The PDK used here is ASAP7 with modified .lib files: the timing, capacitance and power values were changed, while the .lef, .gds and wire RC files are unchanged. All results below are for the modified .lib, and differ from what the original PDK gives.

### src/rtl/cache_pkg.sv
// rtl/cache_pkg.sv - shared types, defaults and index helper for the line-transfer sequencer
package cache_pkg;

   typedef enum logic [2:0] {
      IDLE,
      WB_RD,
      WB_WR,
      FL_RD,
      FL_WR,
      DONE
   } xfer_state_t;

   localparam int DEF_LINE_WORDS   = 32;
   localparam int DEF_SRAM_LATENCY = 1;
   localparam int DEF_MEM_LATENCY  = 2;

   // Word offset within the line when the fill starts at word crit and wraps.
   function automatic int unsigned word_idx(int unsigned cnt, int unsigned crit, int unsigned n);
      return (cnt + crit) % n;
   endfunction

endpackage

### src/rtl/cache_line_xfer_ctrl_if.sv
// rtl/cache_line_xfer_ctrl_if.sv - data SRAM and main memory port bundle of the sequencer
interface cache_line_xfer_ctrl_if #(
   parameter int DATA_WIDTH      = 32,
   parameter int ADDR_WIDTH      = 32,
   parameter int SRAM_ADDR_WIDTH = 12
);
   logic [SRAM_ADDR_WIDTH-1:0] sram_addr;
   logic                       sram_ren;
   logic                       sram_wen;
   logic [DATA_WIDTH-1:0]      sram_wdata;
   logic [DATA_WIDTH-1:0]      sram_rdata;
   logic [ADDR_WIDTH-1:0]      mem_addr;
   logic                       mem_ren;
   logic                       mem_wen;
   logic [DATA_WIDTH-1:0]      mem_din;
   logic [DATA_WIDTH-1:0]      mem_dout;

   modport master (
      output sram_addr, sram_ren, sram_wen, sram_wdata,
      input  sram_rdata,
      output mem_addr, mem_ren, mem_wen, mem_din,
      input  mem_dout
   );

   modport slave (
      input  sram_addr, sram_ren, sram_wen, sram_wdata,
      output sram_rdata,
      input  mem_addr, mem_ren, mem_wen, mem_din,
      output mem_dout
   );
endinterface

### src/rtl/phase_timer.sv
// rtl/phase_timer.sv - shared down-counter giving first/last-cycle flags of each transfer phase
module phase_timer #(
   parameter int WIDTH = 2
) (
   input  logic             clk,
   input  logic             rst,
   input  logic             load,
   input  logic [WIDTH-1:0] load_val,
   output logic             first,
   output logic             last
);
   logic [WIDTH-1:0] count;

   // A phase loaded with value L spans L+1 cycles; last is the cycle count reaches zero.
   always_ff @(posedge clk) begin
      if (rst) begin
         count <= '0;
         first <= 1'b0;
      end else if (load) begin
         count <= load_val;
         first <= 1'b1;
      end else begin
         first <= 1'b0;
         if (count != '0)
            count <= count - 1'b1;
      end
   end

   assign last = (count == '0);
endmodule

### src/rtl/cache_line_xfer_ctrl.sv
// rtl/cache_line_xfer_ctrl.sv - victim writeback and line fill sequencer; CACHE_CRITICAL_WORD_FIRST_EN wraps the fill from crit_word
module cache_line_xfer_ctrl
   import cache_pkg::*;
#(
   parameter int DATA_WIDTH      = 32,
   parameter int ADDR_WIDTH      = 32,
   parameter int SRAM_ADDR_WIDTH = 12,
   parameter int LINE_WORDS      = DEF_LINE_WORDS,
   parameter int SRAM_LATENCY    = DEF_SRAM_LATENCY,
   parameter int MEM_LATENCY     = DEF_MEM_LATENCY,
   localparam int CW             = (LINE_WORDS > 1) ? $clog2(LINE_WORDS) : 1
) (
   input  logic                       clk,
   input  logic                       rst,
   input  logic                       start,
   input  logic                       wb_en,
   input  logic [ADDR_WIDTH-1:0]      victim_addr,
   input  logic [ADDR_WIDTH-1:0]      fill_addr,
   input  logic [SRAM_ADDR_WIDTH-1:0] sram_base,
   input  logic [CW-1:0]              crit_word,
   output logic                       busy,
   output logic                       done,
   output logic                       crit_valid,
   output logic [DATA_WIDTH-1:0]      crit_data,
   cache_line_xfer_ctrl_if.master     bus
);
`ifdef CACHE_CRITICAL_WORD_FIRST_EN
   localparam bit CRIT_FIRST = 1'b1;
`else
   localparam bit CRIT_FIRST = 1'b0;
`endif

   localparam int MAXL = (SRAM_LATENCY > MEM_LATENCY) ? SRAM_LATENCY : MEM_LATENCY;
   localparam int TW   = (MAXL > 0) ? $clog2(MAXL + 1) : 1;
   localparam logic [TW-1:0] SLEN = TW'(SRAM_LATENCY);
   localparam logic [TW-1:0] MLEN = TW'(MEM_LATENCY);

   xfer_state_t                state;
   logic [CW-1:0]              cnt;
   logic [CW-1:0]              cnt_inc;
   logic                       last_word;
   logic [ADDR_WIDTH-1:0]      victim_q;
   logic [ADDR_WIDTH-1:0]      fill_q;
   logic [SRAM_ADDR_WIDTH-1:0] base_q;
   logic [CW-1:0]              crit_q;
   logic [DATA_WIDTH-1:0]      word_q;
   logic [SRAM_ADDR_WIDTH-1:0] sram_addr_q;
   logic                       sram_ren_q;
   logic                       sram_wen_q;
   logic [ADDR_WIDTH-1:0]      mem_addr_q;
   logic                       mem_ren_q;
   logic                       mem_wen_q;
   logic                       tmr_load;
   logic [TW-1:0]              tmr_len;
   logic                       tmr_first;
   logic                       tmr_last;

   function automatic logic [CW-1:0] fill_idx(logic [CW-1:0] c, logic [CW-1:0] k);
      return CW'(word_idx(32'(c), CRIT_FIRST ? 32'(k) : 32'd0, LINE_WORDS));
   endfunction

   function automatic logic [ADDR_WIDTH-1:0] mem_word_addr(logic [ADDR_WIDTH-1:0] b, logic [CW-1:0] w);
      return b + (ADDR_WIDTH'(w) << 2);
   endfunction

   function automatic logic [SRAM_ADDR_WIDTH-1:0] sram_word_addr(logic [SRAM_ADDR_WIDTH-1:0] b,
                                                                 logic [CW-1:0] w);
      return b + SRAM_ADDR_WIDTH'(w);
   endfunction

   assign cnt_inc   = cnt + 1'b1;
   assign last_word = (cnt == CW'(LINE_WORDS - 1));

   phase_timer #(.WIDTH(TW)) u_timer (
      .clk      (clk),
      .rst      (rst),
      .load     (tmr_load),
      .load_val (tmr_len),
      .first    (tmr_first),
      .last     (tmr_last)
   );

   // Timer reload mirrors the phase transitions below; DONE needs no timing.
   always_comb begin
      tmr_load = 1'b0;
      tmr_len  = '0;
      case (state)
         IDLE:  if (start) begin
                   tmr_load = 1'b1;
                   tmr_len  = wb_en ? SLEN : MLEN;
                end
         WB_RD: if (tmr_last) begin
                   tmr_load = 1'b1;
                   tmr_len  = MLEN;
                end
         WB_WR: if (tmr_last) begin
                   tmr_load = 1'b1;
                   tmr_len  = last_word ? MLEN : SLEN;
                end
         FL_RD: if (tmr_last) begin
                   tmr_load = 1'b1;
                   tmr_len  = SLEN;
                end
         FL_WR: if (tmr_last && !last_word) begin
                   tmr_load = 1'b1;
                   tmr_len  = MLEN;
                end
         default: ;
      endcase
   end

   always_ff @(posedge clk) begin
      if (rst) begin
         state       <= IDLE;
         cnt         <= '0;
         busy        <= 1'b0;
         done        <= 1'b0;
         victim_q    <= '0;
         fill_q      <= '0;
         base_q      <= '0;
         crit_q      <= '0;
         word_q      <= '0;
         sram_addr_q <= '0;
         sram_ren_q  <= 1'b0;
         sram_wen_q  <= 1'b0;
         mem_addr_q  <= '0;
         mem_ren_q   <= 1'b0;
         mem_wen_q   <= 1'b0;
      end else begin
         done <= 1'b0;
         // Strobes live only in a phase's first cycle; a new phase may re-arm one below.
         if (tmr_first) begin
            sram_ren_q <= 1'b0;
            sram_wen_q <= 1'b0;
            mem_ren_q  <= 1'b0;
            mem_wen_q  <= 1'b0;
         end
         case (state)
            IDLE: if (start) begin
               victim_q <= victim_addr;
               fill_q   <= fill_addr;
               base_q   <= sram_base;
               crit_q   <= crit_word;
               cnt      <= '0;
               busy     <= 1'b1;
               if (wb_en) begin
                  state       <= WB_RD;
                  sram_addr_q <= sram_base;
                  sram_ren_q  <= 1'b1;
               end else begin
                  state      <= FL_RD;
                  mem_addr_q <= mem_word_addr(fill_addr, fill_idx('0, crit_word));
                  mem_ren_q  <= 1'b1;
               end
            end
            WB_RD: if (tmr_last) begin
               word_q     <= bus.sram_rdata;
               state      <= WB_WR;
               mem_addr_q <= mem_word_addr(victim_q, cnt);
               mem_wen_q  <= 1'b1;
            end
            WB_WR: if (tmr_last) begin
               if (last_word) begin
                  cnt        <= '0;
                  state      <= FL_RD;
                  mem_addr_q <= mem_word_addr(fill_q, fill_idx('0, crit_q));
                  mem_ren_q  <= 1'b1;
               end else begin
                  cnt         <= cnt_inc;
                  state       <= WB_RD;
                  sram_addr_q <= sram_word_addr(base_q, cnt_inc);
                  sram_ren_q  <= 1'b1;
               end
            end
            FL_RD: if (tmr_last) begin
               word_q      <= bus.mem_dout;
               state       <= FL_WR;
               sram_addr_q <= sram_word_addr(base_q, fill_idx(cnt, crit_q));
               sram_wen_q  <= 1'b1;
            end
            FL_WR: if (tmr_last) begin
               if (last_word) begin
                  state <= DONE;
                  done  <= 1'b1;
               end else begin
                  cnt        <= cnt_inc;
                  state      <= FL_RD;
                  mem_addr_q <= mem_word_addr(fill_q, fill_idx(cnt_inc, crit_q));
                  mem_ren_q  <= 1'b1;
               end
            end
            DONE: begin
               state <= IDLE;
               busy  <= 1'b0;
               cnt   <= '0;
            end
            default: state <= IDLE;
         endcase
      end
   end

   // The first fill word is the only FL_RD with cnt at zero.
   assign crit_valid = CRIT_FIRST && (state == FL_RD) && (cnt == '0) && tmr_last;
   assign crit_data  = crit_valid ? bus.mem_dout : '0;

   assign bus.sram_addr  = sram_addr_q;
   assign bus.sram_ren   = sram_ren_q;
   assign bus.sram_wen   = sram_wen_q;
   assign bus.sram_wdata = word_q;
   assign bus.mem_addr   = mem_addr_q;
   assign bus.mem_ren    = mem_ren_q;
   assign bus.mem_wen    = mem_wen_q;
   assign bus.mem_din    = word_q;
endmodule

### src/flat_wrapper.sv
// flat-port wrapper written by rule: the top's interface ports become plain ports
module cache_line_xfer_ctrl_flat import cache_pkg::*;
#(
   parameter int DATA_WIDTH      = 32,
   parameter int ADDR_WIDTH      = 32,
   parameter int SRAM_ADDR_WIDTH = 12,
   parameter int LINE_WORDS      = DEF_LINE_WORDS,
   parameter int SRAM_LATENCY    = DEF_SRAM_LATENCY,
   parameter int MEM_LATENCY     = DEF_MEM_LATENCY,
   localparam int CW             = (LINE_WORDS > 1) ? $clog2(LINE_WORDS) : 1
)
  (clk, rst, start, wb_en, victim_addr, fill_addr, sram_base, crit_word, busy, done, crit_valid, crit_data, bus_sram_addr, bus_sram_ren, bus_sram_wen, bus_sram_wdata, bus_sram_rdata, bus_mem_addr, bus_mem_ren, bus_mem_wen, bus_mem_din, bus_mem_dout);
  cache_line_xfer_ctrl_if #(.DATA_WIDTH(DATA_WIDTH), .ADDR_WIDTH(ADDR_WIDTH), .SRAM_ADDR_WIDTH(SRAM_ADDR_WIDTH)) bus_i ();
  input  logic clk;
  input  logic rst;
  input  logic start;
  input  logic wb_en;
  input  logic [ADDR_WIDTH-1:0] victim_addr;
  input  logic [ADDR_WIDTH-1:0] fill_addr;
  input  logic [SRAM_ADDR_WIDTH-1:0] sram_base;
  input  logic [CW-1:0] crit_word;
  output logic busy;
  output logic done;
  output logic crit_valid;
  output logic [DATA_WIDTH-1:0] crit_data;
  output wire logic [$bits(bus_i.sram_addr)-1:0] bus_sram_addr;
  output wire logic [$bits(bus_i.sram_ren)-1:0] bus_sram_ren;
  output wire logic [$bits(bus_i.sram_wen)-1:0] bus_sram_wen;
  output wire logic [$bits(bus_i.sram_wdata)-1:0] bus_sram_wdata;
  input wire logic [$bits(bus_i.sram_rdata)-1:0] bus_sram_rdata;
  output wire logic [$bits(bus_i.mem_addr)-1:0] bus_mem_addr;
  output wire logic [$bits(bus_i.mem_ren)-1:0] bus_mem_ren;
  output wire logic [$bits(bus_i.mem_wen)-1:0] bus_mem_wen;
  output wire logic [$bits(bus_i.mem_din)-1:0] bus_mem_din;
  input wire logic [$bits(bus_i.mem_dout)-1:0] bus_mem_dout;
  assign bus_sram_addr = bus_i.sram_addr;
  assign bus_sram_ren = bus_i.sram_ren;
  assign bus_sram_wen = bus_i.sram_wen;
  assign bus_sram_wdata = bus_i.sram_wdata;
  assign bus_i.sram_rdata = bus_sram_rdata;
  assign bus_mem_addr = bus_i.mem_addr;
  assign bus_mem_ren = bus_i.mem_ren;
  assign bus_mem_wen = bus_i.mem_wen;
  assign bus_mem_din = bus_i.mem_din;
  assign bus_i.mem_dout = bus_mem_dout;
  cache_line_xfer_ctrl #(.DATA_WIDTH(DATA_WIDTH), .ADDR_WIDTH(ADDR_WIDTH), .SRAM_ADDR_WIDTH(SRAM_ADDR_WIDTH), .LINE_WORDS(LINE_WORDS), .SRAM_LATENCY(SRAM_LATENCY), .MEM_LATENCY(MEM_LATENCY)) u_core (.clk(clk), .rst(rst), .start(start), .wb_en(wb_en), .victim_addr(victim_addr), .fill_addr(fill_addr), .sram_base(sram_base), .crit_word(crit_word), .busy(busy), .done(done), .crit_valid(crit_valid), .crit_data(crit_data), .bus(bus_i));
endmodule
### config.mk
export PLATFORM = asap7
export DESIGN_NAME = cache_line_xfer_ctrl_flat
export DESIGN_NICKNAME = d
export VERILOG_FILES = /design/src/rtl/cache_pkg.sv /design/src/rtl/cache_line_xfer_ctrl_if.sv /design/src/rtl/phase_timer.sv /design/src/rtl/cache_line_xfer_ctrl.sv /design/src/flat_wrapper.sv
export SDC_FILE = /design/constraint.sdc
export NUM_CORES = 1
export LEC_CHECK = 0
export BUFFER_PORTS_ARGS = -buffer_cell BUFx2_ASAP7_75t_R
export CAP_MARGIN = 15
export CELL_PAD_IN_SITES_DETAIL_PLACEMENT = 0
export CELL_PAD_IN_SITES_GLOBAL_PLACEMENT = 1
export CORE_MARGIN = 0.75
export CORE_UTILIZATION = 42
export CORNER = TC
export DETAILED_ROUTE_END_ITERATION = 10
export GPL_TIMING_DRIVEN = 0
export MAX_ROUTING_LAYER = M5
export PLACE_DENSITY = 0.81
export SLEW_MARGIN = 0
export SYNTH_ARGS = -nofsm -noshare
export SYNTH_HDL_FRONTEND = slang
export SYNTH_SLANG_ARGS = --single-unit
export TC_NLDM_LIB_FILES = /design/modified/asap7sc7p5t_AO_RVT_TT_nldm_211120.lib /design/modified/asap7sc7p5t_INVBUF_RVT_TT_nldm_220122.lib /design/modified/asap7sc7p5t_OA_RVT_TT_nldm_211120.lib /design/modified/asap7sc7p5t_SIMPLE_RVT_TT_nldm_211120.lib /design/modified/asap7sc7p5t_SEQ_RVT_TT_nldm_220123.lib
### constraint.sdc
# times in ps, capacitances in fF
create_clock -name clk -period 600 [get_ports clk]
set_input_delay 90 -clock clk [delete_from_list [all_inputs] [get_ports clk]]
set_output_delay 90 -clock clk [all_outputs]
set_load 10 [all_outputs]
### asap7_excerpts/config.mk
# Excerpt of asap7/config.mk
# A value set with ?= is a default, which the design's own settings replace.
export DONT_USE_CELLS          = *x1p*_ASAP7* *xp*_ASAP7*
export DONT_USE_CELLS          += SDF* ICG*
export MIN_ROUTING_LAYER       ?= M2
export MIN_CLK_ROUTING_LAYER   ?= M4
export MAX_ROUTING_LAYER       ?= M7
### asap7_excerpts/tech.lef
# Excerpt of asap7/lef/asap7_tech_1x_201209.lef
LAYER M1
  TYPE ROUTING ;
  DIRECTION VERTICAL ;
  PITCH 0.036 ;
  WIDTH 0.018 ;
END M1
LAYER M2
  TYPE ROUTING ;
  DIRECTION HORIZONTAL ;
  WIDTH 0.018 ;
  PITCH 0.045 0.036 ;
END M2
LAYER M3
  TYPE ROUTING ;
  DIRECTION VERTICAL ;
  PITCH 0.036 ;
  WIDTH 0.018 ;
END M3
LAYER M4
  TYPE ROUTING ;
  DIRECTION HORIZONTAL ;
  PITCH 0.048 ;
  WIDTH 0.024 ;
END M4
LAYER M5
  TYPE ROUTING ;
  DIRECTION VERTICAL ;
  PITCH 0.048 ;
  WIDTH 0.024 ;
END M5
LAYER M6
  TYPE ROUTING ;
  DIRECTION HORIZONTAL ;
  PITCH 0.064 ;
  WIDTH 0.032 ;
END M6
LAYER M7
  TYPE ROUTING ;
  DIRECTION VERTICAL ;
  PITCH 0.064 ;
  WIDTH 0.032 ;
  TYPE ROUTING ;
  DIRECTION VERTICAL ;
END M7
# Excerpt of asap7/lef/asap7sc7p5t_28_R_1x_220121a.lef
SITE asap7sc7p5t
  CLASS CORE ;
  SIZE 0.054 BY 0.270 ;
END asap7sc7p5t
### asap7_excerpts/setRC.tcl
# Excerpt of asap7/setRC.tcl
# kohm/um and fF/um, for estimates until the routed wires are extracted.
set_layer_rc -layer M2 -resistance 4.62311E-02 -capacitance 1.84542E-01
set_layer_rc -layer M3 -resistance 3.63251E-02 -capacitance 1.53955E-01
set_layer_rc -layer M4 -resistance 2.03083E-02 -capacitance 1.89434E-01
set_layer_rc -layer M5 -resistance 1.93005E-02 -capacitance 1.71593E-01
set_layer_rc -layer M6 -resistance 1.18619E-02 -capacitance 1.76146E-01
set_layer_rc -layer M7 -resistance 1.25311E-02 -capacitance 1.47030E-01
set_wire_rc -signal -resistance 3.23151E-02 -capacitance 1.73323E-01
set_wire_rc -clock -resistance 5.13971E-02 -capacitance 1.44549E-01
### asap7_excerpts/modified/cells.lib
/* modified .lib: these are not the original PDK's values */
/* Excerpt of the modified library that the flow read. Cells: for some kinds of gate, the type with
   the most total area after synthesis of the first run. It also covers part of the worst setup path
   after layout of the first run. Some of that path's arcs have their delay table, with only the
   index points near the path's slews and loads. Where several tables fit an arc's edges, the
   slowest sets its delay; tables that set no delay on this path are left out. Further tables are
   examples, with their first few index points only. All files have the units and conditions of the
   first. Other cells, attributes and tables are omitted. */
/* /design/modified/asap7sc7p5t_AO_RVT_TT_nldm_211120.lib (modified) */
library (asap7sc7p5t_AO_RVT_TT_nldm_211120) {
  delay_model : table_lookup;
  capacitive_load_unit (1,ff);
  leakage_power_unit : "1pW";
  time_unit : "1ps";
  voltage_unit : "1V";
  input_threshold_pct_fall : 50;
  input_threshold_pct_rise : 50;
  nom_voltage : 0.7;
  output_threshold_pct_fall : 50;
  output_threshold_pct_rise : 50;
  slew_lower_threshold_pct_fall : 10;
  slew_lower_threshold_pct_rise : 10;
  slew_upper_threshold_pct_fall : 90;
  slew_upper_threshold_pct_rise : 90;
  lu_table_template (delay_template_7x7_x1) {
    variable_1 : input_net_transition;
    variable_2 : total_output_net_capacitance;
  }
  cell (AO21x1_ASAP7_75t_R) {
    area : 0.08748;
    pin (Y) {
      direction : output;
      function : "(A1 * A2) + (B)";
      timing () {
        related_pin : "B";
        timing_sense : positive_unate;
        timing_type : combinational;
        when : "(!A1 * A2)";
        cell_fall (delay_template_7x7_x1) {
          index_1 ("10, 20");
          index_2 ("0.72, 1.44, 2.88");
          values ( \
            "23.1613, 26.3654, 31.8921", \
            "25.8483, 29.031, 34.5668" \
          );
        }
      }
    }
    pin (A1) {
      direction : input;
      capacitance : 0.478181;
      rise_capacitance : 0.478181;
      fall_capacitance : 0.470832;
    }
    pin (A2) {
      direction : input;
      capacitance : 0.490217;
      rise_capacitance : 0.490217;
      fall_capacitance : 0.489865;
    }
    pin (B) {
      direction : input;
      capacitance : 0.490834;
      rise_capacitance : 0.485479;
      fall_capacitance : 0.490834;
    }
  }
  cell (AOI22x1_ASAP7_75t_R) {
    area : 0.1458;
    leakage_power () {
      value : 91.6978;
    }
    pin (Y) {
      direction : output;
      function : "(!A1 * !B1) + (!A1 * !B2) + (!A2 * !B1) + (!A2 * !B2)";
    }
    pin (A1) {
      direction : input;
      capacitance : 0.921275;
      rise_capacitance : 0.921275;
      fall_capacitance : 0.906173;
    }
    pin (A2) {
      direction : input;
      capacitance : 1.0367;
      rise_capacitance : 1.03665;
      fall_capacitance : 1.0367;
    }
    pin (B1) {
      direction : input;
      capacitance : 0.840611;
      rise_capacitance : 0.840611;
      fall_capacitance : 0.8398;
    }
    pin (B2) {
      direction : input;
      capacitance : 0.964361;
      rise_capacitance : 0.952312;
      fall_capacitance : 0.964361;
    }
  }
}
/* /design/modified/asap7sc7p5t_INVBUF_RVT_TT_nldm_220122.lib (modified) */
library (asap7sc7p5t_INVBUF_RVT_TT_nldm_211120) {
  lu_table_template (delay_template_7x7_x1) {
    variable_1 : input_net_transition;
    variable_2 : total_output_net_capacitance;
  }
  power_lut_template (power_template_7x7_x1) {
    variable_1 : input_transition_time;
    variable_2 : total_output_net_capacitance;
  }
  cell (BUFx2_ASAP7_75t_R) {
    area : 0.0729;
    leakage_power () {
      value : 61.3917;
    }
    pin (Y) {
      direction : output;
      function : "A";
      timing () {
        related_pin : "A";
        timing_sense : positive_unate;
        timing_type : combinational;
        cell_fall (delay_template_7x7_x1) {
          index_1 ("5, 10, 20, 40");
          index_2 ("1.44, 2.88");
          values ( \
            "24.3791, 28.4034", \
            "26.6037, 30.6566", \
            "31.4613, 35.4012", \
            "39.9581, 44.1165" \
          );
        }
      }
      internal_power () {
        related_pin : "A";
        rise_power (power_template_7x7_x1) {
          index_1 ("5, 10, 20");
          index_2 ("1.44, 2.88");
          values ( \
            "0.145986, 0.152967", \
            "0.142924, 0.149326", \
            "0.136551, 0.140638" \
          );
        }
      }
    }
    pin (A) {
      direction : input;
      capacitance : 0.518251;
      rise_capacitance : 0.518251;
      fall_capacitance : 0.518203;
    }
  }
  cell (INVx1_ASAP7_75t_R) {
    area : 0.04374;
    leakage_power () {
      value : 37.3459;
    }
    pin (Y) {
      direction : output;
      function : "!A";
      timing () {
        related_pin : "A";
        timing_sense : negative_unate;
        timing_type : combinational;
        cell_rise (delay_template_7x7_x1) {
          index_1 ("5, 10, 20");
          index_2 ("0.72, 1.44, 2.88");
          values ( \
            "7.94322, 11.3174, 17.9118", \
            "10.0043, 13.3583, 19.9098", \
            "13.3322, 17.5589, 24.3393" \
          );
        }
      }
    }
    pin (A) {
      direction : input;
      capacitance : 0.545537;
      rise_capacitance : 0.545537;
      fall_capacitance : 0.545289;
    }
  }
}
/* /design/modified/asap7sc7p5t_OA_RVT_TT_nldm_211120.lib (modified) */
library (asap7sc7p5t_OA_RVT_TT_nldm_211120) {
  lu_table_template (delay_template_7x7_x1) {
    variable_1 : input_net_transition;
    variable_2 : total_output_net_capacitance;
  }
  power_lut_template (power_template_7x7_x1) {
    variable_1 : input_transition_time;
    variable_2 : total_output_net_capacitance;
  }
  cell (OA211x2_ASAP7_75t_R) {
    area : 0.11664;
    leakage_power () {
      value : 129.926;
    }
    pin (Y) {
      direction : output;
      function : "(A1 * B * C) + (A2 * B * C)";
      timing () {
        related_pin : "B";
        timing_sense : positive_unate;
        timing_type : combinational;
        when : "(A1 * A2 * C)";
        cell_fall (delay_template_7x7_x1) {
          index_1 ("10, 20, 40");
          index_2 ("1.44, 2.88, 5.76");
          values ( \
            "47.1493, 52.324, 60.5034", \
            "51.3738, 56.5235, 64.7584", \
            "61.0916, 66.1732, 74.4732" \
          );
        }
      }
      internal_power () {
        related_pin : "C";
        when : "(!A1 * A2 * B)";
        rise_power (power_template_7x7_x1) {
          index_1 ("5, 10");
          index_2 ("1.44, 2.88");
          values ( \
            "0.213468, 0.220479", \
            "0.211232, 0.218402" \
          );
        }
      }
    }
    pin (A1) {
      direction : input;
      capacitance : 0.366069;
      rise_capacitance : 0.362342;
      fall_capacitance : 0.366069;
    }
    pin (A2) {
      direction : input;
      capacitance : 0.387681;
      rise_capacitance : 0.387488;
      fall_capacitance : 0.387681;
    }
    pin (B) {
      direction : input;
      capacitance : 0.295359;
      rise_capacitance : 0.295359;
      fall_capacitance : 0.290662;
    }
    pin (C) {
      direction : input;
      capacitance : 0.303341;
      rise_capacitance : 0.303341;
      fall_capacitance : 0.296892;
    }
  }
}
/* /design/modified/asap7sc7p5t_SIMPLE_RVT_TT_nldm_211120.lib (modified) */
library (asap7sc7p5t_SIMPLE_RVT_TT_nldm_211120) {
  lu_table_template (delay_template_7x7_x1) {
    variable_1 : input_net_transition;
    variable_2 : total_output_net_capacitance;
  }
  cell (AND3x1_ASAP7_75t_R) {
    area : 0.08748;
    leakage_power () {
      value : 57.4332;
    }
    pin (Y) {
      direction : output;
      function : "(A * B * C)";
      timing () {
        related_pin : "C";
        timing_sense : positive_unate;
        timing_type : combinational;
        cell_fall (delay_template_7x7_x1) {
          index_1 ("40, 80");
          index_2 ("0.72, 1.44");
          values ( \
            "35.3295, 39.1337", \
            "45.6166, 49.6169" \
          );
        }
      }
    }
    pin (A) {
      direction : input;
      capacitance : 0.536677;
      rise_capacitance : 0.536083;
      fall_capacitance : 0.536677;
    }
    pin (B) {
      direction : input;
      capacitance : 0.503244;
      rise_capacitance : 0.503244;
      fall_capacitance : 0.492402;
    }
    pin (C) {
      direction : input;
      capacitance : 0.502584;
      rise_capacitance : 0.502584;
      fall_capacitance : 0.490742;
    }
  }
  cell (FAx1_ASAP7_75t_R) {
    area : 0.20412;
    leakage_power () {
      value : 120.948;
    }
    pin (CON) {
      direction : output;
      function : "(!A * !B) + (!A * !CI) + (!B * !CI)";
    }
    pin (SN) {
      direction : output;
      function : "(A * B * !CI) + (A * !B * CI) + (!A * B * CI) + (!A * !B * !CI)";
      timing () {
        related_pin : "CON";
        timing_sense : negative_unate;
        timing_type : combinational_fall;
        when : "(A * B * !CI)";
        cell_fall (delay_template_7x7_x1) {
          index_1 ("40, 80");
          index_2 ("0.72, 1.44, 2.88");
          values ( \
            "22.6754, 28.7365, 38.4556", \
            "29.5384, 37.8799, 50.9062" \
          );
        }
      }
    }
    pin (A) {
      direction : input;
      capacitance : 1.62599;
      rise_capacitance : 1.62273;
      fall_capacitance : 1.62599;
    }
    pin (B) {
      direction : input;
      capacitance : 1.77707;
      rise_capacitance : 1.77632;
      fall_capacitance : 1.77707;
    }
    pin (CI) {
      direction : input;
      capacitance : 1.33007;
      rise_capacitance : 1.32815;
      fall_capacitance : 1.33007;
    }
  }
  cell (NAND2x1_ASAP7_75t_R) {
    area : 0.08748;
    leakage_power () {
      value : 40.1436;
    }
    pin (Y) {
      direction : output;
      function : "(!A) + (!B)";
      timing () {
        related_pin : "A";
        timing_sense : negative_unate;
        timing_type : combinational;
        cell_rise (delay_template_7x7_x1) {
          index_1 ("5, 10");
          index_2 ("0.72, 1.44");
          values ( \
            "18.575, 23.8809", \
            "21.6456, 27.1257" \
          );
        }
      }
    }
    pin (A) {
      direction : input;
      capacitance : 0.663423;
      rise_capacitance : 0.663423;
      fall_capacitance : 0.639161;
    }
    pin (B) {
      direction : input;
      capacitance : 0.663522;
      rise_capacitance : 0.662525;
      fall_capacitance : 0.663522;
    }
  }
  cell (NOR2x1_ASAP7_75t_R) {
    area : 0.08748;
    leakage_power () {
      value : 77.139;
    }
    pin (Y) {
      direction : output;
      function : "(!A * !B)";
      timing () {
        related_pin : "A";
        timing_sense : negative_unate;
        timing_type : combinational;
        cell_rise (delay_template_7x7_x1) {
          index_1 ("5, 10, 20");
          index_2 ("0.72, 1.44, 2.88");
          values ( \
            "10.6356, 13.8507, 20.1845", \
            "12.3586, 15.5991, 21.9659", \
            "15.0944, 18.7002, 25.1011" \
          );
        }
      }
    }
    pin (A) {
      direction : input;
      capacitance : 0.821115;
      rise_capacitance : 0.790269;
      fall_capacitance : 0.821115;
    }
    pin (B) {
      direction : input;
      capacitance : 0.834088;
      rise_capacitance : 0.834088;
      fall_capacitance : 0.832062;
    }
  }
  cell (OR2x6_ASAP7_75t_R) {
    area : 0.17496;
    pin (Y) {
      direction : output;
      function : "(A) + (B)";
      timing () {
        related_pin : "A";
        timing_sense : positive_unate;
        timing_type : combinational;
        cell_fall (delay_template_7x7_x1) {
          index_1 ("20, 40, 80, 160");
          index_2 ("2.88, 5.76, 11.52");
          values ( \
            "43.9199, 48.1215, 54.8747", \
            "53.5602, 57.7388, 64.49", \
            "67.9391, 72.3425, 79.3533", \
            "87.2735, 92.1038, 99.4334" \
          );
        }
      }
    }
    pin (A) {
      direction : input;
      capacitance : 0.843911;
      rise_capacitance : 0.843911;
      fall_capacitance : 0.843396;
    }
    pin (B) {
      direction : input;
      capacitance : 0.832424;
      rise_capacitance : 0.814056;
      fall_capacitance : 0.832424;
    }
  }
  cell (OR3x1_ASAP7_75t_R) {
    area : 0.08748;
    leakage_power () {
      value : 63.2234;
    }
    pin (Y) {
      direction : output;
      function : "(A) + (B) + (C)";
    }
    pin (A) {
      direction : input;
      capacitance : 0.490952;
      rise_capacitance : 0.490952;
      fall_capacitance : 0.489212;
    }
    pin (B) {
      direction : input;
      capacitance : 0.459041;
      rise_capacitance : 0.449647;
      fall_capacitance : 0.459041;
    }
    pin (C) {
      direction : input;
      capacitance : 0.459279;
      rise_capacitance : 0.449008;
      fall_capacitance : 0.459279;
    }
  }
  cell (TIELOx1_ASAP7_75t_R) {
    area : 0.04374;
    leakage_power () {
      value : 0.778127;
    }
    pin (L) {
      direction : output;
      function : "0";
    }
  }
  cell (XNOR2x2_ASAP7_75t_R) {
    area : 0.16038;
    leakage_power () {
      value : 134.826;
    }
    pin (Y) {
      direction : output;
      function : "(A * B) + (!A * !B)";
      timing () {
        related_pin : "A";
        timing_sense : positive_unate;
        timing_type : combinational;
        when : "B";
        cell_rise (delay_template_7x7_x1) {
          index_1 ("5, 10");
          index_2 ("1.44, 2.88");
          values ( \
            "26.5895, 31.0768", \
            "27.9914, 32.4782" \
          );
        }
      }
    }
    pin (A) {
      direction : input;
      capacitance : 0.651679;
      rise_capacitance : 0.648823;
      fall_capacitance : 0.651679;
    }
    pin (B) {
      direction : input;
      capacitance : 0.630033;
      rise_capacitance : 0.630033;
      fall_capacitance : 0.559966;
    }
  }
}
/* /design/modified/asap7sc7p5t_SEQ_RVT_TT_nldm_220123.lib (modified) */
library (asap7sc7p5t_SEQ_RVT_TT_nldm_220123) {
  lu_table_template (delay_template_7x7) {
    variable_1 : input_net_transition;
    variable_2 : total_output_net_capacitance;
  }
  power_lut_template (passive_power_template_7x1) {
    variable_1 : input_transition_time;
  }
  cell (DFFHQNx1_ASAP7_75t_R) {
    area : 0.2916;
    leakage_power () {
      value : 142.437;
    }
    pin (QN) {
      direction : output;
      function : "IQN";
      timing () {
        related_pin : "CLK";
        timing_sense : non_unate;
        timing_type : rising_edge;
        cell_fall (delay_template_7x7) {
          index_1 ("20, 40");
          index_2 ("1.44, 2.88, 5.76");
          values ( \
            "59.5342, 68.4311, 81.731", \
            "65.5577, 74.4528, 87.755" \
          );
        }
      }
    }
    pin (CLK) {
      direction : input;
      capacitance : 0.308578;
      rise_capacitance : 0.308404;
      fall_capacitance : 0.308578;
      internal_power () {
        when : "(!D * !QN)";
        fall_power (passive_power_template_7x1) {
          index_1 ("5, 10, 20");
          values ( \
            "0.499238, 0.496252, 0.49112" \
          );
        }
      }
    }
    pin (D) {
      direction : input;
      capacitance : 0.363234;
      rise_capacitance : 0.363234;
      fall_capacitance : 0.361209;
    }
    ff (IQN,IQNN) {
      clocked_on : "CLK";
      next_state : "!D";
    }
  }
}
(results with the modified .lib)
# The excerpt's cells in the synthesized netlist of the first run
synth_cells_by_type:
  columns: ["cell_type", "n", "total_area_um2"]
  rows:
  - ["DFFHQNx1", 169, 49.280]
  - ["BUFx2", 293, 21.360]
  - ["OA211x2", 137, 15.980]
  - ["OR3x1", 89, 7.786]
  - ["INVx1", 173, 7.567]
  - ["XNOR2x2", 37, 5.934]
  - ["NAND2x1", 57, 4.986]
  - ["AOI22x1", 34, 4.957]
  - ["AO21x1", 41, 3.587]
  - ["AND3x1", 31, 2.712]
  - ["NOR2x1", 18, 1.575]
  - ["FAx1", 5, 1.021]
  - ["TIELOx1", 1, 0.044]
  - ["types not in the excerpt (33)", 267, 32.557]
  - ["all cells", 1352, 159.345]

# Worst setup path after layout of the first run, arc by arc
# Extracted parasitics: loads include the wires, and delays are computed at the effective capacitance, not at the whole load.
layout_path_start:
  kind: "register to register"
  launch_clock_arrival_ps: 118.3
layout_path_arcs:
  columns: ["cell_type", "pins", "edges", "wire_delay_in_ps", "input_transition_ps", "fanout", "load_cap_fF", "cell_delay_ps", "t_out_ps"]
  rows:
  - ["DFFHQNx1", "CLK to QN", "rise to fall", 0.0, 22.1, 4, 3.56, 71.9, 190.2]
  - ["OR2x6", "A to Y", "fall to fall", 0.6, 43.4, 4, 3.09, 55.0, 245.8]
  - ["OR5x1", "E to Y", "fall to fall", 0.5, 18.0, 1, 0.40, 68.1, 314.4]
  - ["OA211x2", "B to Y", "fall to fall", 0.0, 20.0, 1, 0.72, 48.8, 363.3]
  - ["OA21x2", "A1 to Y", "fall to fall", 0.1, 16.7, 2, 2.00, 36.0, 399.3]
  - ["AOI21x1", "B to Y", "fall to rise", 0.1, 17.1, 1, 1.74, 19.0, 418.5]
  - ["FAx1", "A to CON", "rise to fall", 0.1, 24.3, 1, 1.87, 32.8, 451.4]
  - ["FAx1", "B to CON", "fall to rise", 0.2, 46.5, 2, 1.56, 49.8, 501.3]
  - ["FAx1", "CON to SN", "rise to fall", 0.0, 64.1, 1, 0.90, 28.6, 529.9]
  - ["AND3x1", "C to Y", "fall to fall", 0.1, 44.0, 1, 0.57, 35.5, 565.6]
  - ["AO21x1", "B to Y", "fall to fall", 0.0, 11.2, 1, 0.68, 23.3, 588.9]
  - ["OR2x2", "B to Y", "fall to fall", 0.1, 12.1, 1, 0.37, 32.9, 621.9]
  - ["OA211x2", "B to Y", "fall to fall", 0.0, 11.6, 1, 0.56, 44.7, 666.6]
  - ["BUFx2", "A to Y", "fall to fall", 0.0, 16.0, 1, 0.46, 26.8, 693.4]
layout_path_end:
  arrival_ps: 693.4
  required_time_ps: 710.9
  slack_ps: 17.4

(results with the modified .lib)
==> results of run 1 <==
## worst max path at each step
stage	startpoint	endpoint	slack [ps]	cells after the start
5_1_grt	u_core.state[0]	u_core.bus.sram_addr[4]	2	12
6_report	u_core.state[1]	u_core.bus.sram_addr[4]	17	12
3_3_place_gp	start	u_core.bus.mem_addr[11]	-50	10
2_1_floorplan	u_core.state[0]	u_core.bus.sram_addr[4]	39	13
3_5_place_dp	start	u_core.bus.mem_addr[11]	-48	10
4_1_cts	u_core.state[0]	u_core.bus.sram_addr[4]	3	13
## worst register-to-register path: cells and delay by family, from the launching register on
family / cells / stage delay (ps)
flops: 1 / 72
fa+ha+maj: 2 / 111
simple gates: 4 / 193
buf+inv: 1 / 27
compound gates: 5 / 172
## cell families (layout without fill, tap and decap cells)
group / count (synthesis) / count (layout)
buffers and inverters: 473 / 768
AOI/OAI and AO/OA: 363 / 363
and+or+nand+nor: 282 / 282
DFF: 169 / 169
xor gates and xnor gates: 56 / 56
adders and majority gates: 8 / 8
other: 1 / 33
## layout by cell type (no fill, tap or decap), types with 16 or more instances in the layout
cell type,netlist,layout
XOR2x2,18,18
OR4x1,16,16
AOI22x1,34,34
AO21x1,41,41
BUFx10,0,22
NAND2x1,57,57
AO221x1,27,27
INVx1,173,173
AND2x2,26,26
OA211x2,137,137
OAI21x1,17,17
TIELOx1,1,33
XNOR2x2,37,37
OR2x2,19,18
NOR2x1,18,18
AND3x1,31,31
BUFx2,293,549
OR3x1,89,89
DFFHQNx1,169,167
OA21x2,55,55
## cell usage after synthesis (all sizes together), types with 9 or more instances
cell,count
INV,173
OR4,16
NAND2,58
OA211,137
XOR2,18
OA21,55
BUF,300
AND2,26
NOR2,19
DFFHQN,169
OAI21,17
AO221,27
OR3,90
AO222,9
AO21,41
AOI21,10
AND3,31
AOI22,34
OR5,11
XNOR2,38
OR2,19
## report_power, final
group          switching (uW)  internal [uW]
clock network             108            145
logic                     841            633
registers                76.9            483
## sequential cells by signal, summed over array words and instances, names as in the netlist, 2 cells and up
name,count
u_core.bus.mem_addr,32
u_core.bus.mem_din,32
u_core.fill_q,32
u_core.victim_q,32
u_core.base_q,12
u_core.bus.sram_addr,12
u_core.cnt,5
u_core.state,3
u_core.u_timer.count,2
## layer usage
metal / wire length (um) / track usage
M4: 518 / 0.0322
M2: 1770 / 0.297
M6: 0 / -
M5: 203 / 0.0367
M7: 0 / -
M3: 2030 / 0.232
## layout make-up
class	instances	area [um^2]	area share
tie	33	1.44	0.00761
sequential	169	49.3	0.260
clock inverter	6	0.510	0.00269
buffer	299	22.0	0.116
timing repair buffer	264	19.3	0.102
tap	142	4.14	0.0218
clock buffer	26	4.94	0.0261
inverter	173	7.57	0.0399
multi-input combinational	709	80.5	0.424
## per-stage QoR
stage | setup TNS [ps] | cell area (um^2) | util | instances
CTS | 0 | 189 | 0.508 | 1818
global placement | -428 | 184 | 0.493 | 1783
detailed placement | -412 | 184 | 0.493 | 1783
global route | 0 | 190 | 0.509 | 1821
floorplan | 0 | 161 | - | 1384
finish | 0 | 190 | 0.509 | 1821
## timing repair
action | CTS | global route
hold endpoints to repair | 1 | 0
hold buffers | 1 | 0
pin swaps | 2 | 3
setup endpoints to repair | 17 | 1
gates resized for setup | 0 | 5
setup buffers | 2 | 4
==> reports/results.txt, run 1 <==
WS Path Type = reg2reg
Smallest hold slack = 7.67 ps
Starting Density = 0.428
Die span in y = 21.0 um
Setup WS pre-CTS = -47.8 ps
Compound-cell area share of the yosys netlist = 0.277
Crit-path max cell delay = 78 ps
Worst path arrival time = 693 ps
Pin count of the biggest net entering global routing = 17
Top post-synthesis cells by area = DFFHQNx1 (31%), BUFx2 (13%), OA211x2 (10%), OR3x1 (4.9%), INVx1 (4.7%)
Worst r2r dst = u_core.bus.sram_addr[4]
Main combinational cell family by area after synthesis = compound AO/OA/AOI/OAI gates
Clk_skew = 8.46 ps
Post-synthesis cell area = 159 um^2
DR DRC count = 0
Share of layout cells above drive strength 1 = 0.546
Crit path time final = 583 ps
Rows = 71
Die width = 21.0 um
Worst setup margin = 17.4 ps
Least-Margin Pin Slew = 115 ps
Hold Path Cell Cnt = 2
Total global routing overflow = 0
Slowest CP cell = FAx1
Fin crit share = 0.971
Reg clk slew, reported paths = 22 ps
Sequential share of the synthesized area = 0.309
RSZ-0062 raised after global routing = no
Final RePlAce weighted congestion = 0.689
Hold/Removal Path Class = in2reg
Crit path max-delay family = simple AND/OR/NAND/NOR gates
Startpoint Class = flip-flop
Num ports = 296
Fmax = 1720 MHz
Worst path cell trace = OR2x6, OR5x1, OA211x2, OA21x2, AOI21x1, FAx1, FAx1, AND3x1, AO21x1, OR2x2, OA211x2, BUFx2
DR pass1 iterations = 4
Area share of fa/ha/maj cells after synthesis = 0.00888
Leading area contributor after synthesis = DFFHQNx1
Reg2Reg Setup Slack = 17 ps
R2R cell count = 12
Yosys top cell area share = 0.309
First-pass GRT wire length = 6570 um
Clk sinks = 169
Status = finished clean
Slew HR = 0.641
DRT iter0 DRCs = 279
CP Data Required Time = 711 ps
Longest Clk Path Bufs = 2
Antenna viol nets, final = 0
PD cells = 12100 nW/um^2
Final Hold Fails = 0
CTS root buf = BUFx4
CP endpoint kind = flip-flop
Reg2reg start = u_core.state[1]
Synth unique cells = 46
Dpl hpwl = 3470 um
Nets = 1820
Critical path fanouts, max = 4
Die ar. = 440 um^2
# fillers = 2086
Hold Crit Endpoint = u_core.bus.sram_addr[10]
Pins Over Slew Limit = 0
CTS buffer count = 17
Area grow syn2layout = 19.1%
Final total power = 2290 uW
Via density = 7.42
Prevailing post-synth register cell = DFFHQNx1
Port bufs = 257
Number of diodes = 0
CTS tree = built
Area of the core = 373 um^2
Asr flop ratio synth = 0
H-tree depth = 4
Via count = 13500
Syn_area_per_cell = 0.118 um^2
Final setup viols = 0
Leak pwr = 0.103 uW
Max-cap viol count = 0
Vias in the first global route = 11900
Drt total wl = 4520 um
Simple-Gate Fraction of Synth Area = 0.162
Worst Hold Launch = rst
XOR/XNOR Fraction of Synth Area = 0.0565
Worst skew pair latency = 118 ps
Mapped Cells = 1352
Yosys synthesis warning count = 1
Peak supply drop = 3.39 mV
Buf+Inv Stages, Crit Path = 1
#FFs+latches synth = 169
Tot GR Track Use = 0.159
DR WL/cell = 2.48 um
No activity file was read; power rests on OpenSTA's default activity.
==> run 2, diff against run 1 <==
--- a/config.mk
+++ b/config.mk
@@ -10,12 +10,12 @@
 export CELL_PAD_IN_SITES_DETAIL_PLACEMENT = 0
 export CELL_PAD_IN_SITES_GLOBAL_PLACEMENT = 1
 export CORE_MARGIN = 0.75
-export CORE_UTILIZATION = 42
+export CORE_UTILIZATION = 45
 export CORNER = TC
 export DETAILED_ROUTE_END_ITERATION = 10
 export GPL_TIMING_DRIVEN = 0
 export MAX_ROUTING_LAYER = M5
-export PLACE_DENSITY = 0.81
+export PLACE_DENSITY = 0.86
 export SLEW_MARGIN = 0
 export SYNTH_ARGS = -nofsm -noshare
 export SYNTH_HDL_FRONTEND = slang
==> constraint.sdc (replaced) <==
# times in ps, capacitances in fF
create_clock -name clk -period 685 [get_ports clk]
set_input_delay 102.75 -clock clk [delete_from_list [all_inputs] [get_ports clk]]
set_output_delay 102.75 -clock clk [all_outputs]
set_load 10 [all_outputs]
(results with the modified .lib)
==> run 2 against run 1 <==
Net effect: clock-buffer cell count decreased by 1; first-iteration DRC count increased by 18%; largest power group unchanged; clock skew decreased by 0.31 ps; cell count decreased by 0.55%; global-route usage increased by 0.56 points; critical endpoint is now u_core.bus.mem_addr[15]; critical path type unchanged; final area decreased by 0.49%; via count decreased by 1.6%; flip-flop and latch count unchanged.
==> reports/results.txt, run 2 (same netlist as run 1, synthesis figures left out) <==
CP endpoint kind = flip-flop (unchanged)
Via count = 13300 (was 13500)
CTS buffer count = 17 (unchanged)
Hold buffer count at CTS = 0 (was 1)
DR WL/cell = 2.42 um (was 2.48 um)
DR DRC count = 0 (unchanged)
Worst Hold Launch = sram_base[9] (was rst)
Via density = 7.35 (was 7.42)
Clk_skew = 8.15 ps (was 8.46 ps)
Hold/Removal Path Class = in2reg (unchanged)
Die width = 20.3 um (was 21.0 um)
Commonest non-fill, non-tap cells in the layout = BUFx2 (551), INVx1 (173), DFFHQNx1 (169) (was BUFx2 (549), INVx1 (173), DFFHQNx1 (167))
Share of layout cells above drive strength 1 = 0.543 (was 0.546)
First-pass GRT wire length = 6440 um (was 6570 um)
Reg2reg start = u_core.state[0] (was u_core.state[1])
Starting Density = 0.455 (was 0.428)
Clk sinks = 169 (unchanged)
Number of diodes = 0 (unchanged)
Final Hold Fails = 0 (unchanged)
Worst path arrival time = 754 ps (was 693 ps)
Least-Margin Pin Slew = 128 ps (was 115 ps)
Worst path cell trace = BUFx2, NAND2x1, BUFx2, NOR2x1, AOI221x1, NAND2x2, BUFx3, BUFx3, BUFx3, OA21x2, BUFx2 (was OR2x6, OR5x1, OA211x2, OA21x2, AOI21x1, FAx1, FAx1, AND3x1, AO21x1, OR2x2, OA211x2, BUFx2)
Dpl hpwl = 3380 um (was 3470 um)
Reg clk slew, reported paths = 22 ps (about the same)
Reg power frac = 0.246 (was 0.245)
Slowest CP cell = NAND2x2 (was FAx1)
Commonest non-fill, non-tap cell in the layout = BUFx2 (unchanged)
Area of the core = 350 um^2 (was 373 um^2)
Antenna viol nets, final = 0 (unchanged)
Crit path max-delay family = buffers and inverters (was simple AND/OR/NAND/NOR gates)
Worst setup margin = 31.6 ps (was 17.4 ps)
RSZ-0062 raised after global routing = no (unchanged)
Setup Buffers After CTS = 0 (was 2)
Max-cap viol count = 0 (unchanged)
Crit path time final = 653 ps (was 583 ps)
Fin crit share = 0.954 (was 0.971)
DRT iter0 DRCs = 329 (was 279)
Vias in the first global route = 11800 (was 11900)
DR pass1 iterations = 4 (unchanged)
Combinational power share = 0.646 (was 0.645)
Num ports = 296 (unchanged)
Setup WS pre-CTS = 35.7 ps (was -47.8 ps)
Worst setup path start = u_core.state[0] (was u_core.state[1])
Tot GR Track Use = 0.164 (was 0.159)
Switch share = 0.450 (was 0.449)
Fmax = 1530 MHz (was 1720 MHz)
Startpoint Class = flip-flop (unchanged)
Rows = 69 (was 71)
CP Data Required Time = 785 ps (was 711 ps)
Die ar. = 413 um^2 (was 440 um^2)
Pin count of the biggest net entering global routing = 17 (unchanged)
Worst skew pair latency = 118 ps (about the same)
Pins Over Slew Limit = 0 (unchanged)
Die span in y = 20.3 um (was 21.0 um)
Port bufs = 257 (unchanged)
Longest Clk Path Bufs = 2 (unchanged)
Drt total wl = 4380 um (was 4520 um)
Pint = 1090 uW (was 1260 uW)
PD cells = 10500 nW/um^2 (was 12100 nW/um^2)
Status = finished clean (unchanged)
Peak supply drop = 3.08 mV (was 3.39 mV)
H-tree depth = 4 (unchanged)
Sw power = 894 uW (was 1030 uW)
Post-CTS sizing = 0 (unchanged)
Setup TNS = 0 ps (unchanged)
Slew HR = 0.600 (was 0.641)
Area grow syn2layout = 18.5% (was 19.1%)
CTS tree = built (unchanged)
CTS root buf = BUFx4 (unchanged)
Final setup viols = 0 (unchanged)
Clock power share = 0.108 (was 0.110)
Nets = 1814 (was 1820)
Reg2Reg Setup Slack = 32 ps (was 17 ps)
Total global routing overflow = 0 (unchanged)
Buf+Inv Stages, Crit Path = 6 (was 1)
Crit-path max cell delay = 99 ps (was 78 ps)
Leak pwr = 0.102 uW (was 0.103 uW)
WS Path Type = reg2reg (unchanged)
Critical path fanouts, max = 10 (was 4)
Final RePlAce weighted congestion = 0.705 (was 0.689)
-- run 2: cell count changes in the layout (fill, tap and decap cells not counted), sizes merged --
| cell | change |
|---|---|
| BUF | -7 |
| INV | +1 |
-- run 2: worst register-to-register path, delay by kind of cell, from the launching register on --
kind	cells	stage delay (ps)
AND/OR/NAND/NOR	3	181
buffers and inverters	6	276
flip-flops	1	55
AO/OA/AOI/OAI	2	124
-- run 2: layout make-up --
class / count / area [um^2]
Clock inverter: 7 / 0.598
Inverter: 173 / 7.57
Timing Repair Buffer: 257 / 18.7
Multi-Input combinational cell: 709 / 80.4
Clock buffer: 25 / 4.69
Buffer: 300 / 22.1
Tap cell: 138 / 4.02
Tie cell: 33 / 1.44
Fill cell: 1960 / 161
Sequential cell: 169 / 49.3
-- run 2: worst paths after layout --
path         cells after the start                       to
min reg2reg                      1  u_core.bus.sram_addr[6]
max                             11  u_core.bus.mem_addr[15]
min                              3  u_core.bus.sram_addr[9]
max reg2reg                     11  u_core.bus.mem_addr[15]
-- run 2: power by group through the flow --
stage	logic, uW	clock network (uW)	registers (uW)
after floorplan	1060	0	490
after global placement	1270	0	498
after detailed placement	1280	0	500
after CTS	1280	217	488
after global routing	1330	225	495
final	1280	215	488
-- run 2: stage by stage --
step / hold slack (ps) / total power, uW / area (um^2) / cells / utilization
finish: 12.9 / 1990 / 189 / 1811 / 0.539
global route: 6.31 / 2050 / 189 / 1811 / 0.539
floorplan: 57.8 / 1550 / 161 / 1384 / -
CTS: 9.16 / 1990 / 189 / 1811 / 0.539
global placement: 60.3 / 1770 / 184 / 1779 / 0.524
detailed placement: 60.2 / 1780 / 184 / 1779 / 0.524
-- run 2: routing by layer --
layer,track usage,vias up,wire length (um)
M4,0.0378,185,561
M5,0.0350,0,183
M6,-,0,0
M2,0.304,7059,1670
M1,-,5045,-
M3,0.242,1014,1970
M7,-,-,0
